<file path="config.mk">
export PLATFORM = ihp-sg13g2
export DESIGN_NAME = register_file_2r1w
export DESIGN_NICKNAME = d
export VERILOG_FILES = /design/src/rtl/register_file_2r1w.sv
export SDC_FILE = /design/constraint.sdc
export NUM_CORES = 2
export LEC_CHECK = 0
export ABC_AREA = 1
export ABC_CLOCK_PERIOD_IN_PS = 1000
export BUFFER_PORTS_ARGS = -buffer_cell sg13g2_buf_4
export CORE_ASPECT_RATIO = 0.5
export CORE_MARGIN = 20
export CORE_UTILIZATION = 57
export CTS_CLUSTER_DIAMETER = 60
export DETAILED_ROUTE_END_ITERATION = 10
export GPL_TIMING_DRIVEN = 0
export PLACE_DENSITY = 0.79
export RECOVER_POWER = 50
export SYNTH_ARGS = -nofsm -noshare
export SYNTH_HDL_FRONTEND = slang
export SYNTH_SLANG_ARGS = --single-unit
</file>
<file path="constraint.sdc">
create_clock -name CLK -period 1 [get_ports CLK]
set_input_delay 0 -clock CLK [delete_from_list [all_inputs] [get_ports CLK]]
set_output_delay 0 -clock CLK [all_outputs]
set_load 0.1 [all_outputs]
</file>
<file path="src/rtl/register_file_2r1w.sv">
// ----------------------------------------------------------------------------
// register_file_2r1w
//
// Purpose:
//    General-purpose register file with 32 entries of 32 bits. It has two
//    registered read ports that feed the ALU op1/op2 operands, and one write
//    port that takes the ALU result for writeback. R0 always reads as zero.
//    RD_VALID is high for the one cycle after each accepted READ strobe.
//
// Ports:
//    CLK       in   1           system clock, rising edge
//    RST       in   1           synchronous reset, active-low
//    ADDR_R1   in   ADDR_WIDTH  read port 1 address (op1)
//    ADDR_R2   in   ADDR_WIDTH  read port 2 address (op2)
//    ADDR_W    in   ADDR_WIDTH  write address
//    DATA_W    in   DATA_WIDTH  write data
//    READ      in   1           read strobe
//    WRITE     in   1           write strobe
//    DATA_R1   out  DATA_WIDTH  registered read data, port 1
//    DATA_R2   out  DATA_WIDTH  registered read data, port 2
//    RD_VALID  out  1           read data valid, one cycle after READ
//
// Build option:
//    REG_FILE_WRITE_BYPASS_EN
//       Defined: a READ and a WRITE in the same cycle to the same nonzero
//       address return the new write data (write-first), independently on
//       each port.
//       Undefined: the read returns the previously stored value
//       (read-first). In both builds the write itself completes.
// ----------------------------------------------------------------------------
module register_file_2r1w #(
   parameter int DATA_WIDTH = 32,
   parameter int ADDR_WIDTH = 5,
   parameter int REG_COUNT  = 32
) (
   input  logic                  CLK,
   input  logic                  RST,
   input  logic [ADDR_WIDTH-1:0] ADDR_R1,
   input  logic [ADDR_WIDTH-1:0] ADDR_R2,
   input  logic [ADDR_WIDTH-1:0] ADDR_W,
   input  logic [DATA_WIDTH-1:0] DATA_W,
   input  logic                  READ,
   input  logic                  WRITE,
   output logic [DATA_WIDTH-1:0] DATA_R1,
   output logic [DATA_WIDTH-1:0] DATA_R2,
   output logic                  RD_VALID
);

   logic [DATA_WIDTH-1:0] regs_q [REG_COUNT];
   logic [DATA_WIDTH-1:0] regs_d [REG_COUNT];
   logic [DATA_WIDTH-1:0] data_r1_q, data_r1_d;
   logic [DATA_WIDTH-1:0] data_r2_q, data_r2_d;
   logic                  rd_valid_q, rd_valid_d;

   logic                  wr_en;
   logic [DATA_WIDTH-1:0] rd1_val;
   logic [DATA_WIDTH-1:0] rd2_val;

   // A write to R0 is dropped here. R0 is never loaded, so it stays at its
   // reset value of zero.
   assign wr_en = WRITE && (ADDR_W != '0);

   always_comb begin
      regs_d = regs_q;
      if (wr_en) begin
         regs_d[ADDR_W] = DATA_W;
      end
   end

   // Read-port selection. Address 0 is forced to zero explicitly, so the
   // zero result does not rely on regs_q[0] alone.
   always_comb begin
      rd1_val = (ADDR_R1 == '0) ? '0 : regs_q[ADDR_R1];
      rd2_val = (ADDR_R2 == '0) ? '0 : regs_q[ADDR_R2];
`ifdef REG_FILE_WRITE_BYPASS_EN
      // Write-first forwarding. wr_en already excludes ADDR_W == 0.
      if (wr_en && (ADDR_W == ADDR_R1)) begin
         rd1_val = DATA_W;
      end
      if (wr_en && (ADDR_W == ADDR_R2)) begin
         rd2_val = DATA_W;
      end
`endif
   end

   // Output registers hold their value while READ is low.
   always_comb begin
      data_r1_d  = data_r1_q;
      data_r2_d  = data_r2_q;
      rd_valid_d = READ;
      if (READ) begin
         data_r1_d = rd1_val;
         data_r2_d = rd2_val;
      end
   end

   // Reset clears the whole array as well as the outputs, so any pending
   // read is discarded and every later read returns zero.
   always_ff @(posedge CLK) begin
      if (!RST) begin
         for (int i = 0; i < REG_COUNT; i++) begin
            regs_q[i] <= '0;
         end
         data_r1_q  <= '0;
         data_r2_q  <= '0;
         rd_valid_q <= 1'b0;
      end else begin
         regs_q     <= regs_d;
         data_r1_q  <= data_r1_d;
         data_r2_q  <= data_r2_d;
         rd_valid_q <= rd_valid_d;
      end
   end

   assign DATA_R1  = data_r1_q;
   assign DATA_R2  = data_r2_q;
   assign RD_VALID = rd_valid_q;

endmodule

</file>
<file path="ihp-sg13g2_excerpts/config.mk">
# Some lines of ihp-sg13g2/config.mk
# A value set with ?= is a default, which the design's own settings replace.
export DONT_USE_CELLS += \
sg13g2_lgcp_1 \
sg13g2_sighold \
sg13g2_slgcp_1 \
sg13g2_dfrbp_2
export IO_PLACER_V ?= Metal2
export IO_PLACER_H ?= Metal3
export CORE_MARGIN ?= 17.5
export PLACE_DENSITY ?= 0.65
export MIN_ROUTING_LAYER    ?= Metal2
export MAX_ROUTING_LAYER    ?= Metal5
</file>
<file path="ihp-sg13g2_excerpts/tech.lef">
# Some lines of ihp-sg13g2/lef/sg13g2_tech.lef
LAYER Metal2
  TYPE ROUTING ;
  DIRECTION VERTICAL ;
  PITCH 0.48 ;
  WIDTH 0.20 ;
END Metal2
LAYER Metal3
  TYPE ROUTING ;
  DIRECTION HORIZONTAL ;
  PITCH 0.42 ;
  WIDTH 0.20 ;
END Metal3
LAYER Metal4
  TYPE ROUTING ;
  DIRECTION VERTICAL ;
  PITCH 0.48 ;
  WIDTH 0.20 ;
END Metal4
LAYER Metal5
  TYPE ROUTING ;
  DIRECTION HORIZONTAL ;
  PITCH 0.42 ;
  WIDTH 0.20 ;
END Metal5
# Some lines of ihp-sg13g2/lef/sg13g2_stdcell.lef
SITE CoreSite
  CLASS CORE ;
  SIZE 0.48 BY 3.78 ;
END CoreSite
</file>
<file path="ihp-sg13g2_excerpts/setRC.tcl">
# Some lines of ihp-sg13g2/setRC.tcl
# kohm/um and pF/um, for estimates until the routed wires are extracted.
set_layer_rc -layer Metal2 -resistance 2.53519E-03 -capacitance 1.69121E-04
set_layer_rc -layer Metal3 -resistance 1.54329E-03 -capacitance 1.82832E-04
set_layer_rc -layer Metal4 -resistance 6.31424E-04 -capacitance 1.66454E-04
set_layer_rc -layer Metal5 -resistance 6.84051E-04 -capacitance 8.57431E-05
set_wire_rc -signal -resistance 2.07259E-03 -capacitance 1.73072E-04
set_wire_rc -clock -resistance 2.48603E-03 -capacitance 1.44812E-04
</file>
<file path="ihp-sg13g2_excerpts/cells.lib">
/* An excerpt, not the whole library; the values are those that the flow read. It holds, for a
   selection of cell families, the type with the most total area after synthesis. It also covers
   part of the worst setup path after synthesis. Some of that path's arcs have their delay table, in
   full. The other tables are samples, cut to their first index points. Everything else is left out.
   */
/* ihp-sg13g2/lib/sg13g2_stdcell_typ_1p20V_25C.lib */
library (sg13g2_stdcell_typ_1p20V_25C) {
  delay_model : table_lookup;
  capacitive_load_unit (1,pf);
  leakage_power_unit : "1pW";
  time_unit : "1ns";
  voltage_unit : "1V";
  input_threshold_pct_fall : 50;
  input_threshold_pct_rise : 50;
  nom_temperature : 25;
  nom_voltage : 1.2;
  output_threshold_pct_fall : 50;
  output_threshold_pct_rise : 50;
  slew_lower_threshold_pct_fall : 20;
  slew_lower_threshold_pct_rise : 20;
  slew_upper_threshold_pct_fall : 80;
  slew_upper_threshold_pct_rise : 80;
  operating_conditions (sg13g2_stdcell_typ_1p20V_25C) {
    process : 1;
    temperature : 25;
    voltage : 1.2;
  }
  power_lut_template (POWER_7x7ds1) {
    variable_1 : input_transition_time;
    variable_2 : total_output_net_capacitance;
  }
  lu_table_template (TIMING_DELAY_7x7ds1) {
    variable_1 : input_net_transition;
    variable_2 : total_output_net_capacitance;
  }
  power_lut_template (passive_POWER_7x1ds1) {
    variable_1 : input_transition_time;
  }
  cell (sg13g2_a21oi_1) {
    area : 9.072;
    cell_leakage_power : 114.477;
    pin (Y) {
      direction : "output";
      function : "!((A1*A2)+B1)";
      internal_power () {
        related_pin : "B1";
        rise_power (POWER_7x7ds1) {
          index_1 ("0.0186, 0.0966");
          index_2 ("0.001, 0.0234, 0.039");
          values ( \
            "0.00220478, 0.00264468, 0.0026041", \
            "0.00214634, 0.00240001, 0.00244723" \
          );
        }
      }
    }
    pin (A1) {
      direction : "input";
      capacitance : 0.00301392;
    }
    pin (A2) {
      direction : "input";
      capacitance : 0.00304949;
    }
    pin (B1) {
      direction : "input";
      capacitance : 0.00287829;
    }
  }
  cell (sg13g2_buf_16) {
    area : 45.36;
    pin (X) {
      direction : "output";
      function : "A";
      timing () {
        related_pin : "A";
        timing_sense : positive_unate;
        timing_type : combinational;
        cell_rise (TIMING_DELAY_7x7ds1) {
          index_1 ("0.0186, 0.0966, 0.174, 0.3294, 0.6408, 1.263, 2.5074");
          index_2 ("0.001, 0.3744, 0.624, 1.0368, 1.728, 2.88, 4.8");
          values ( \
            "0.0559696, 0.129942, 0.174003, 0.246122, 0.366899, 0.567565, 0.901839", \
            "0.09361, 0.168776, 0.212744, 0.284899, 0.405533, 0.606663, 0.940961", \
            "0.118026, 0.195208, 0.238981, 0.311206, 0.431669, 0.632459, 0.966917", \
            "0.153532, 0.234971, 0.278392, 0.350112, 0.470125, 0.670778, 1.00496", \
            "0.20233, 0.294003, 0.336776, 0.408536, 0.527923, 0.72739, 1.06152", \
            "0.267844, 0.375442, 0.419163, 0.490642, 0.60992, 0.808407, 1.14129", \
            "0.357741, 0.487835, 0.534002, 0.609052, 0.728364, 0.926306, 1.25873" \
          );
        }
      }
    }
    pin (A) {
      direction : "input";
      capacitance : 0.0170499;
    }
  }
  cell (sg13g2_dfrbpq_1) {
    area : 48.9888;
    cell_leakage_power : 510.516;
    pin (Q) {
      direction : "output";
      function : "IQ";
    }
    pin (CLK) {
      direction : "input";
      capacitance : 0.00276968;
      internal_power () {
        rise_power (passive_POWER_7x1ds1) {
          index_1 ("0.0186, 0.0966, 0.174");
          values ( \
            "0.0110468, 0.0106605, 0.0106869" \
          );
        }
      }
    }
    pin (D) {
      direction : "input";
      capacitance : 0.00141962;
    }
    pin (RESET_B) {
      direction : "input";
      capacitance : 0.00508666;
    }
    ff (IQ,IQN) {
      clear : "RESET_B'";
      clocked_on : "CLK";
      next_state : "D";
    }
  }
  cell (sg13g2_inv_1) {
    area : 5.4432;
    cell_leakage_power : 63.0032;
    pin (Y) {
      direction : "output";
      function : "!(A)";
    }
    pin (A) {
      direction : "input";
      capacitance : 0.00286745;
    }
  }
  cell (sg13g2_inv_4) {
    area : 10.8864;
    pin (Y) {
      direction : "output";
      function : "!(A)";
      timing () {
        related_pin : "A";
        timing_sense : negative_unate;
        timing_type : combinational;
        cell_fall (TIMING_DELAY_7x7ds1) {
          index_1 ("0.0186, 0.0966, 0.174, 0.3294, 0.6408, 1.263, 2.5074");
          index_2 ("0.001, 0.0936, 0.156, 0.2592, 0.432, 0.72, 1.2");
          values ( \
            "0.0162646, 0.0721143, 0.106943, 0.164463, 0.260761, 0.421334, 0.688736", \
            "0.0319803, 0.117677, 0.155566, 0.214491, 0.310953, 0.471342, 0.73874", \
            "0.0399339, 0.151627, 0.196367, 0.260684, 0.359729, 0.520436, 0.787565", \
            "0.0498548, 0.202455, 0.260076, 0.338028, 0.4494, 0.616963, 0.884761", \
            "0.0632911, 0.277363, 0.355427, 0.458509, 0.59727, 0.791468, 1.07765", \
            "0.0809626, 0.381209, 0.492814, 0.63427, 0.822692, 1.06998, 1.41155", \
            "0.10351, 0.516585, 0.67809, 0.883321, 1.14304, 1.48649, 1.93155" \
          );
        }
      }
    }
    pin (A) {
      direction : "input";
      capacitance : 0.0112211;
    }
  }
  cell (sg13g2_nand3_1) {
    area : 9.072;
    cell_leakage_power : 87.1848;
    pin (Y) {
      direction : "output";
      function : "!(A*B*C)";
      timing () {
        related_pin : "A";
        timing_sense : negative_unate;
        timing_type : combinational;
        cell_fall (TIMING_DELAY_7x7ds1) {
          index_1 ("0.0186, 0.0966, 0.174, 0.3294, 0.6408, 1.263, 2.5074");
          index_2 ("0.001, 0.0234, 0.039, 0.0648, 0.108, 0.18, 0.3");
          values ( \
            "0.0439296, 0.180243, 0.273306, 0.426913, 0.684112, 1.11264, 1.82685", \
            "0.0694206, 0.217081, 0.310674, 0.464647, 0.722055, 1.15111, 1.86538", \
            "0.0856332, 0.252329, 0.347774, 0.502035, 0.759518, 1.18809, 1.90242", \
            "0.108146, 0.311207, 0.416124, 0.575859, 0.834069, 1.2623, 1.97746", \
            "0.140848, 0.401689, 0.527262, 0.708536, 0.98259, 1.41476, 2.12781", \
            "0.187646, 0.531913, 0.692326, 0.915855, 1.23504, 1.70455, 2.43509", \
            "0.254861, 0.712685, 0.926169, 1.21319, 1.61689, 2.17871, 2.99382" \
          );
        }
      }
    }
    pin (A) {
      direction : "input";
      capacitance : 0.00287977;
    }
    pin (B) {
      direction : "input";
      capacitance : 0.00300949;
    }
    pin (C) {
      direction : "input";
      capacitance : 0.00297917;
    }
  }
  cell (sg13g2_o21ai_1) {
    area : 9.072;
    cell_leakage_power : 126.64;
    pin (Y) {
      direction : "output";
      function : "!((A1+A2)*B1)";
    }
    pin (A1) {
      direction : "input";
      capacitance : 0.00337155;
    }
    pin (A2) {
      direction : "input";
      capacitance : 0.0033406;
    }
    pin (B1) {
      direction : "input";
      capacitance : 0.00320963;
    }
  }
}
</file>
## Word level (Yosys, flattened, before mapping)

Index checks and enable logic that the tools add are counted.
W data, S select, Z words.

| storage, ports and cells | value |
|---|---|
| register bits after elaboration | 1089 |
| latch bits | 0 |
| bits in writable memories | 0 |
| ROM bits | 0 |
| input bits | 51 |
| word-level logic and storage cells | 58 |
| memories | 0 |

| cells by class | value |
|---|---|
| add/subtract/negate cells | 0 |
| $mul | 0 |
| div/mod/pow operators | 0 |
| $lt $le $gt $ge | 4 |
| equal/unequal tests | 0 |
| shifts and indexed selects | 0 |
| mux-type cells | 11 |
| bitwise gates (word level) | 3 |
| reduce and logical (&&, ||, !) cells | 5 |

Operators by type and width:

| kind | count |
|---|---|
| $bwmux W1024 | 1 |
| $bmux W32 S5 | 2 |
| $mux W32 | 7 |
| $demux W32 S5 | 1 |
| $ge A6 B6 Y1 const B | 3 |
| $not A5 Y6 | 3 |
| $logic_not A5 Y1 | 2 |
| $lt A6 B1 Y1 const B | 1 |
| $reduce_bool A5 Y1 | 1 |
| $logic_and A1 B1 Y1 | 2 |

## Longest topological paths before layout

| logic depth | value |
|---|---|
| word-level depth | 6 |
| depth in mapped cells | 14 |
| depth with buffers taken out | 11 |

## Worst setup path after synthesis

Ideal clock, no wire load.

| timing path | value |
|---|---|
| path type | input to register |
| start point | in ADDR_R1[2] |
| end point | reg data_r1_q[27], in the netlist DATA_R1[27] |
| setup time | 0.126 ns |
| data arrival time | 0.843 ns |
| setup slack | 0.031 ns |
| stages on the path | 13 |
| cells stage by stage | buf_16 inv_4 buf_16 nor2_2 buf_8 buf_16 buf_16 nand2_1 nand3_1 nand3_1 a21oi_1 nand2_1 a21oi_1 |

| between the ends | value |
|---|---|
| cells in the longest elaborated chain, start to end | 5 |

RTL lines:

| item | RTL line | text |
|---|---|---|
| start: declaration | 38 | `input logic [ADDR_WIDTH-1:0] ADDR_R1,` |
| $not A5 Y6 (implied by the code) | 73 | `rd1_val = (ADDR_R1 == '0) ? '0 : regs_q[ADDR_R1];` |
| $bmux W32 S5 | 73 |  |
| $mux W32 (implied by the code) (2 in series) | 73 |  |
| $mux W32 (*) | 73 |  |
| end signal: assignment | 109 | `data_r1_q <= data_r1_d;` |
| end: declaration | 51 | `logic [DATA_WIDTH-1:0] data_r1_q, data_r1_d;` |

Every way passes the cells marked *; elsewhere a longest branch is shown, timed or not. The select of a mux whose other input is x is not followed.
A chain may end at the register's enable or synchronous reset.

## Worst setup path in the final report

| timing path | value |
|---|---|
| start point | in ADDR_R2[3] |
| end point | reg data_r2_q[21], in the netlist DATA_R2[21] |

| between the ends | value |
|---|---|
| cells in the longest elaborated chain, start to end | 5 |

RTL lines:

| item | RTL line | text |
|---|---|---|
| start: declaration | 39 | `input logic [ADDR_WIDTH-1:0] ADDR_R2,` |
| $not A5 Y6 (implied by the code) | 74 | `rd2_val = (ADDR_R2 == '0) ? '0 : regs_q[ADDR_R2];` |
| $bmux W32 S5 | 74 |  |
| $mux W32 (implied by the code) (2 in series) | 74 |  |
| $mux W32 (*) | 74 |  |
| end signal: assignment | 110 | `data_r2_q <= data_r2_d;` |
| end: declaration | 52 | `logic [DATA_WIDTH-1:0] data_r2_q, data_r2_d;` |

Marked as above.

## Use of the excerpt's cells after synthesis

Instances and area:

| cell type | count | area of all instances (sq um) |
|---|---|---|
| dfrbpq_1 | 1057 | 51781.2 |
| a21oi_1 | 1904 | 17273.1 |
| o21ai_1 | 1662 | 15077.7 |
| nand3_1 | 686 | 6223.4 |
| inv_1 | 1007 | 5481.3 |
| buf_16 | 7 | 317.5 |
| inv_4 | 4 | 43.5 |
| types not in the excerpt (17) | 1976 | 18372.1 |
| total | 8303 | 114569.8 |

## Slew, load and delay along the worst setup path after synthesis

Ideal clock, no wire load.

| launch | value |
|---|---|
| path type | input to register |
| input arrival | 0.0000 ns |

Arc by arc:

| cell type | timing arc | transitions | slew at the input (ns) | fanout | load capacitance (pF) | cell delay (ns) | output arrival (ns) |
|---|---|---|---|---|---|---|---|
| buf_16 | A to X | rise to rise | 0.0000 | 7 | 0.0350 | 0.0537 | 0.0537 |
| inv_4 | A to Y | rise to fall | 0.0218 | 1 | 0.0168 | 0.0266 | 0.0803 |
| buf_16 | A to X | fall to fall | 0.0196 | 7 | 0.0228 | 0.0675 | 0.1478 |
| nor2_2 | B to Y | fall to rise | 0.0203 | 2 | 0.0174 | 0.0818 | 0.2296 |
| buf_8 | A to X | rise to rise | 0.0889 | 10 | 0.0668 | 0.1161 | 0.3456 |
| buf_16 | A to X | rise to rise | 0.0487 | 7 | 0.0955 | 0.0893 | 0.4349 |
| buf_16 | A to X | rise to rise | 0.0386 | 10 | 0.0296 | 0.0713 | 0.5062 |
| nand2_1 | A to Y | rise to fall | 0.0223 | 1 | 0.0029 | 0.0391 | 0.5453 |
| nand3_1 | C to Y | fall to rise | 0.0305 | 1 | 0.0029 | 0.0417 | 0.5870 |
| nand3_1 | A to Y | rise to fall | 0.0344 | 1 | 0.0030 | 0.0615 | 0.6485 |
| a21oi_1 | A2 to Y | fall to rise | 0.0635 | 1 | 0.0031 | 0.0838 | 0.7323 |
| nand2_1 | B to Y | rise to fall | 0.0564 | 1 | 0.0030 | 0.0560 | 0.7883 |
| a21oi_1 | A1 to Y | fall to rise | 0.0353 | 1 | 0.0014 | 0.0549 | 0.8432 |

| at the end point | value |
|---|---|
| data arrival time | 0.8432 ns |
| data required time | 0.8738 ns |
| setup slack | 0.0306 ns |

==> impl_results.html <==
<table>
<tr><th>Metric</th><th>Value</th></tr>
<tr><th colspan="2">Status</th></tr>
<tr><td>Run status</td><td>finished, violations left</td></tr>
<tr><td>Violated checks</td><td>DRC, fanout limit, setup timing</td></tr>
<tr><th colspan="2">Yosys</th></tr>
<tr><td>Cells after synthesis</td><td>8303</td></tr>
<tr><td>Leading cell types by total area after synthesis</td><td>dfrbpq_1 (45%), a21oi_1 (15%), o21ai_1 (13%), nand3_1 (5.4%), inv_1 (4.8%)</td></tr>
<tr><td>Post-Syn Area</td><td>0.115 sq mm</td></tr>
<tr><td>Mean instance size in the synthesized netlist</td><td>13.8 sq um</td></tr>
<tr><td>Area share of the largest cell type after synthesis</td><td>45.2%</td></tr>
<tr><td>Number of synthesized register bits</td><td>1057</td></tr>
<tr><td>Netlist cell types</td><td>24</td></tr>
<tr><td>Total of warnings raised by yosys</td><td>1</td></tr>
<tr><td>Cell taking the most area after synthesis</td><td>dfrbpq_1</td></tr>
<tr><td>Sequential area share after synthesis</td><td>45.2%</td></tr>
<tr><th colspan="2">Worst setup path</th></tr>
<tr><td>Crit Path Category</td><td>primary input to flip-flop</td></tr>
<tr><td>End of the worst register-to-register path</td><td>DATA_R2[21]</td></tr>
<tr><td>Critical-path maximum fanout</td><td>8</td></tr>
<tr><td>R2r worst-path depth</td><td>8</td></tr>
<tr><td>Worst r2r src</td><td>regs_q[53]</td></tr>
<tr><td>Maximum cell stage delay along the critical path</td><td>0.37 ns</td></tr>
<tr><td>Most frequent cell on the critical path</td><td>buf_2</td></tr>
<tr><td>Register-to-Register Setup Slack</td><td>-0.62 ns</td></tr>
<tr><td>Critical path startpoint category</td><td>primary input</td></tr>
<tr><td>Data arrival time of the critical path</td><td>2.06 ns</td></tr>
<tr><td>Req. time, crit path</td><td>1.36 ns</td></tr>
<tr><td>Setup crit end kind</td><td>flip-flop</td></tr>
<tr><td>Ordered cell list for the critical path</td><td>buf_2, buf_2, buf_2, buf_2, buf_2, nand3_1, nand2_2, nand3_1, a21oi_1</td></tr>
<tr><td>Highest-delay cell along the critical path</td><td>nand3_1</td></tr>
<tr><th colspan="2">Min path</th></tr>
<tr><td>Worst Hold Class</td><td>primary input to flip-flop</td></tr>
<tr><td>Start point of the worst hold path</td><td>DATA_W[14]</td></tr>
<tr><td>Worst min-delay path endpoint</td><td>regs_q[558]</td></tr>
<tr><td>Worst hold path cell count</td><td>4</td></tr>
<tr><th colspan="2">Die</th></tr>
<tr><td>Number of tap cells inserted</td><td>0</td></tr>
<tr><td>Die Outline Area</td><td>0.241 sq mm</td></tr>
<tr><td>Starting utilization of the core area</td><td>57.6%</td></tr>
<tr><td>Rows</td><td>83</td></tr>
<tr><td>I/O pin total</td><td>116</td></tr>
<tr><td>Core footprint</td><td>0.199 sq mm</td></tr>
<tr><td>Vertical extent of the die</td><td>357 microns</td></tr>
<tr><td>Chip width</td><td>674 microns</td></tr>
<tr><th colspan="2">Route</th></tr>
<tr><td>Routed via count</td><td>85300</td></tr>
<tr><td>Detail-routed via count per cell</td><td>8.01</td></tr>
<tr><td>DRT iter0 DRCs</td><td>17200</td></tr>
<tr><td>Post-route ant nets</td><td>0</td></tr>
<tr><td>Total routed wirelength</td><td>613 mm</td></tr>
<tr><td>Post-route DRC</td><td>8</td></tr>
<tr><td>WL per Instance</td><td>57.6 microns</td></tr>
<tr><td>Total iterations of the first detailed-routing run</td><td>11</td></tr>
<tr><th colspan="2">STA</th></tr>
<tr><td>WHS</td><td>0.0859 ns</td></tr>
<tr><td>Final WS setup</td><td>-0.702 ns</td></tr>
<tr><td>Slew headroom</td><td>75.4%</td></tr>
<tr><td>Setup violators final</td><td>1026</td></tr>
<tr><td>Slew Viols, Final</td><td>0</td></tr>
<tr><td>Transition time at the pin with the least slew margin</td><td>0.618 ns</td></tr>
<tr><td>Worst Clk Skew</td><td>0.0600 ns</td></tr>
<tr><td>Final min period</td><td>1.70 ns</td></tr>
<tr><td>Endpoints failing hold</td><td>0</td></tr>
<tr><td>F_max</td><td>587 MHz</td></tr>
<tr><td>Final worst path period share</td><td>170%</td></tr>
<tr><td>Number of max-fanout violations in the final report</td><td>3</td></tr>
<tr><td>Setup repair after global routing missed its margin</td><td>true</td></tr>
<tr><th colspan="2">Place</th></tr>
<tr><td>DP Area</td><td>0.129 sq mm</td></tr>
<tr><td>Post-detailed-placement half-perimeter wirelength</td><td>487 mm</td></tr>
<tr><td>Routability Congestion</td><td>0.772</td></tr>
<tr><td>IO Port Bufs</td><td>69</td></tr>
<tr><th colspan="2">Clock tree</th></tr>
<tr><td>Number of H-tree levels</td><td>5</td></tr>
<tr><td>Num CTS Buffers</td><td>183</td></tr>
<tr><td>Clock insertion delay at the later pin of the skew report</td><td>0.52 ns</td></tr>
<tr><td>Clock slew at the register clock pins of the worst setup and hold paths</td><td>0.03 ns</td></tr>
<tr><td>Sink count of the clock tree</td><td>1057</td></tr>
<tr><td>CTS Root Cell</td><td>buf_16</td></tr>
<tr><td>Clock tree from TritonCTS</td><td>built</td></tr>
<tr><td>Max Root-Sink Buffers</td><td>4</td></tr>
<tr><th colspan="2">GRT</th></tr>
<tr><td>First-pass GRT wire length</td><td>776 mm</td></tr>
<tr><td>Busiest grt layer</td><td>Metal2</td></tr>
<tr><td>Global routing Metal4 resource utilization</td><td>15.7%</td></tr>
<tr><td>Metal3 track demand over resource</td><td>47.0%</td></tr>
<tr><td>Metal2 GRT Util</td><td>51.7%</td></tr>
<tr><td>Number of global-route vias before repair</td><td>73200</td></tr>
<tr><td>Overflow left after global routing</td><td>0</td></tr>
<tr><td>Number of antenna violations at the first check in global routing</td><td>3</td></tr>
<tr><td>Largest net degree at the start of global routing</td><td>17</td></tr>
<tr><td>Global-route usage over all layers</td><td>31.3%</td></tr>
<tr><th colspan="2">Run</th></tr>
<tr><td>Max-Cap Viols</td><td>0</td></tr>
<tr><th colspan="2">Power</th></tr>
<tr><td>Switching share of total power</td><td>22.9%</td></tr>
<tr><td>Static power due to leakage</td><td>4410 nW</td></tr>
<tr><td>Proportion of power drawn by combinational gates</td><td>13.0%</td></tr>
<tr><td>Relative contribution of sequential cells to total power</td><td>50.4%</td></tr>
<tr><td>Power Density</td><td>798 mW/mm^2</td></tr>
<tr><td>Internal power of the cells</td><td>89.5 mW</td></tr>
<tr><td>Clock network fraction of total power</td><td>36.6%</td></tr>
<tr><td>Worst-case vdd ir drop</td><td>0.0193 V</td></tr>
<tr><td>Net load switching power</td><td>26.6 mW</td></tr>
<tr><th colspan="2">Layout</th></tr>
<tr><td>Final nets</td><td>10700</td></tr>
<tr><td>Post-Route Utilization</td><td>73.2%</td></tr>
<tr><td>Final cell area excluding filler cells</td><td>0.145 sq mm</td></tr>
<tr><td>Area growth syn-to-layout</td><td>27.0%</td></tr>
<tr><td>Fraction of final layout cells sized beyond drive strength 1</td><td>17.2%</td></tr>
<tr><td>Number of filler instances in the final layout</td><td>8909</td></tr>
</table>
==> per-stage QoR <==
stage	instances	setup WS [ns]	total power, mW	setup TNS [ns]
detailed placement	10200	-2.72	71.1	-705.04
CTS	10600	-0.524	113	-15.87
floorplan	9359	0.0306	64.6	0
global placement	9428	-1.08	69.8	-326.32
global route	10600	-0.530	116	-116.07
finish	10600	-0.702	116	-231.16
==> placed cells by master, fill, tap and decap left out, types with 87 or more instances in the layout <==
| cell type | synthesis | layout |
|---|---|---|
| dfrbpq_1 | 1057 | 952 |
| a21oi_2 | 0 | 202 |
| dfrbpq_2 | 0 | 105 |
| tiehi | 1 | 1057 |
| buf_8 | 79 | 182 |
| nand2_2 | 10 | 87 |
| o21ai_1 | 1662 | 1662 |
| inv_1 | 1007 | 869 |
| buf_4 | 246 | 333 |
| buf_2 | 265 | 496 |
| buf_16 | 7 | 234 |
| nand2_1 | 734 | 657 |
| buf_1 | 300 | 880 |
| inv_2 | 5 | 106 |
| nand3_1 | 686 | 686 |
| nor2_1 | 193 | 184 |
| a21oi_1 | 1904 | 1702 |
==> state kept, by name (all words and copies together) (netlist names) <==
register / cells
DATA_R2: 32
RD_VALID: 1
DATA_R1: 32
regs_q: 992
==> routing by layer <==
layer / vias up / wire (microns)
Metal5: - / 86800
Metal4: 4666 / 138000
Metal3: 12100 / 226000
Metal2: 36100 / 162000
Metal1: 32400 / -
==> cell families (layout without fill, tap and decap cells) <==
family | after synthesis | in the layout | share of synthesized area, %
DFF | 1057 | 1057 | 45.2
other | 1 | 1063 | 0.00633
buffers and inverters | 1913 | 3195 | 13.9
and+or+nand+nor | 1702 | 1702 | 12.1
AOI/OAI and AO/OA | 3630 | 3630 | 28.8
==> final cells by class <==
type	instances	area, sq um	share of cell area [%]
flip-flops and latches	1057	52000	35.7
multi-input cells	5332	48400	33.3
repair buffers	1083	12000	8.23
plain buffers	896	10800	7.41
clock buffers	189	8570	5.89
tie cells	1057	7670	5.27
inverters	1016	6010	4.13
clock inverters	11	67.1	0.0461
diodes	6	32.7	0.0225
==> timing repair <==
item / in CTS / in global routing
pin swaps: 310 / 273
resized for setup: 1107 / 370
endpoints found under the hold margin: 117 / 0
hold buffers: 42 / 0
setup buffers: 130 / 41
setup endpoints to repair: 672 / 604
==> power groups by stage <==
stage	combinational, mW	sequential, mW	clock, mW
floorplan	5.27	59.3	0
global route	14.3	58.5	43.0
finish	15.1	58.5	42.5
CTS	13.4	58.4	41.4
detailed placement	12.3	58.9	0
global placement	10.9	58.9	0
==> worst max-delay path by stage <==
stage                  endpoint         from  slack (ns)  cells after the start
floorplan           DATA_R1[27]   ADDR_R1[2]        0.03                     13
global placement     DATA_R1[0]   ADDR_R1[1]       -1.08                     10
detailed placement  DATA_R2[16]   ADDR_R2[0]       -2.72                     15
CTS                 DATA_R2[21]  regs_q[117]       -0.52                      8
global route        DATA_R2[21]   regs_q[53]       -0.53                      8
finish              DATA_R2[21]   ADDR_R2[3]       -0.70                      9
==> critical path: cells and delay by family <==
kind,cells,cell delay [ns]
AOI/OAI and AO/OA,1,0.13
and+or+nand+nor,3,0.92
buffers and inverters,5,0.98
==> synthesized netlist by cell type <==
library cell  count
nor3_2            7
nand2_2          10
o21ai_1        1662
a21oi_1        1904
buf_1           300
nor3_1           61
tiehi             1
nor2b_1           5
a21o_1            2
nor2_2            4
inv_4             4
inv_1          1007
nor2_1          193
buf_4           246
nand3b_1          1
nand2_1         734
buf_8            79
nand3_1         686
buf_2           265
a22oi_1          62
inv_2             5
dfrbpq_1       1057
nand2b_1          1
buf_16            7
No activity file was read; power rests on OpenSTA's default activity.
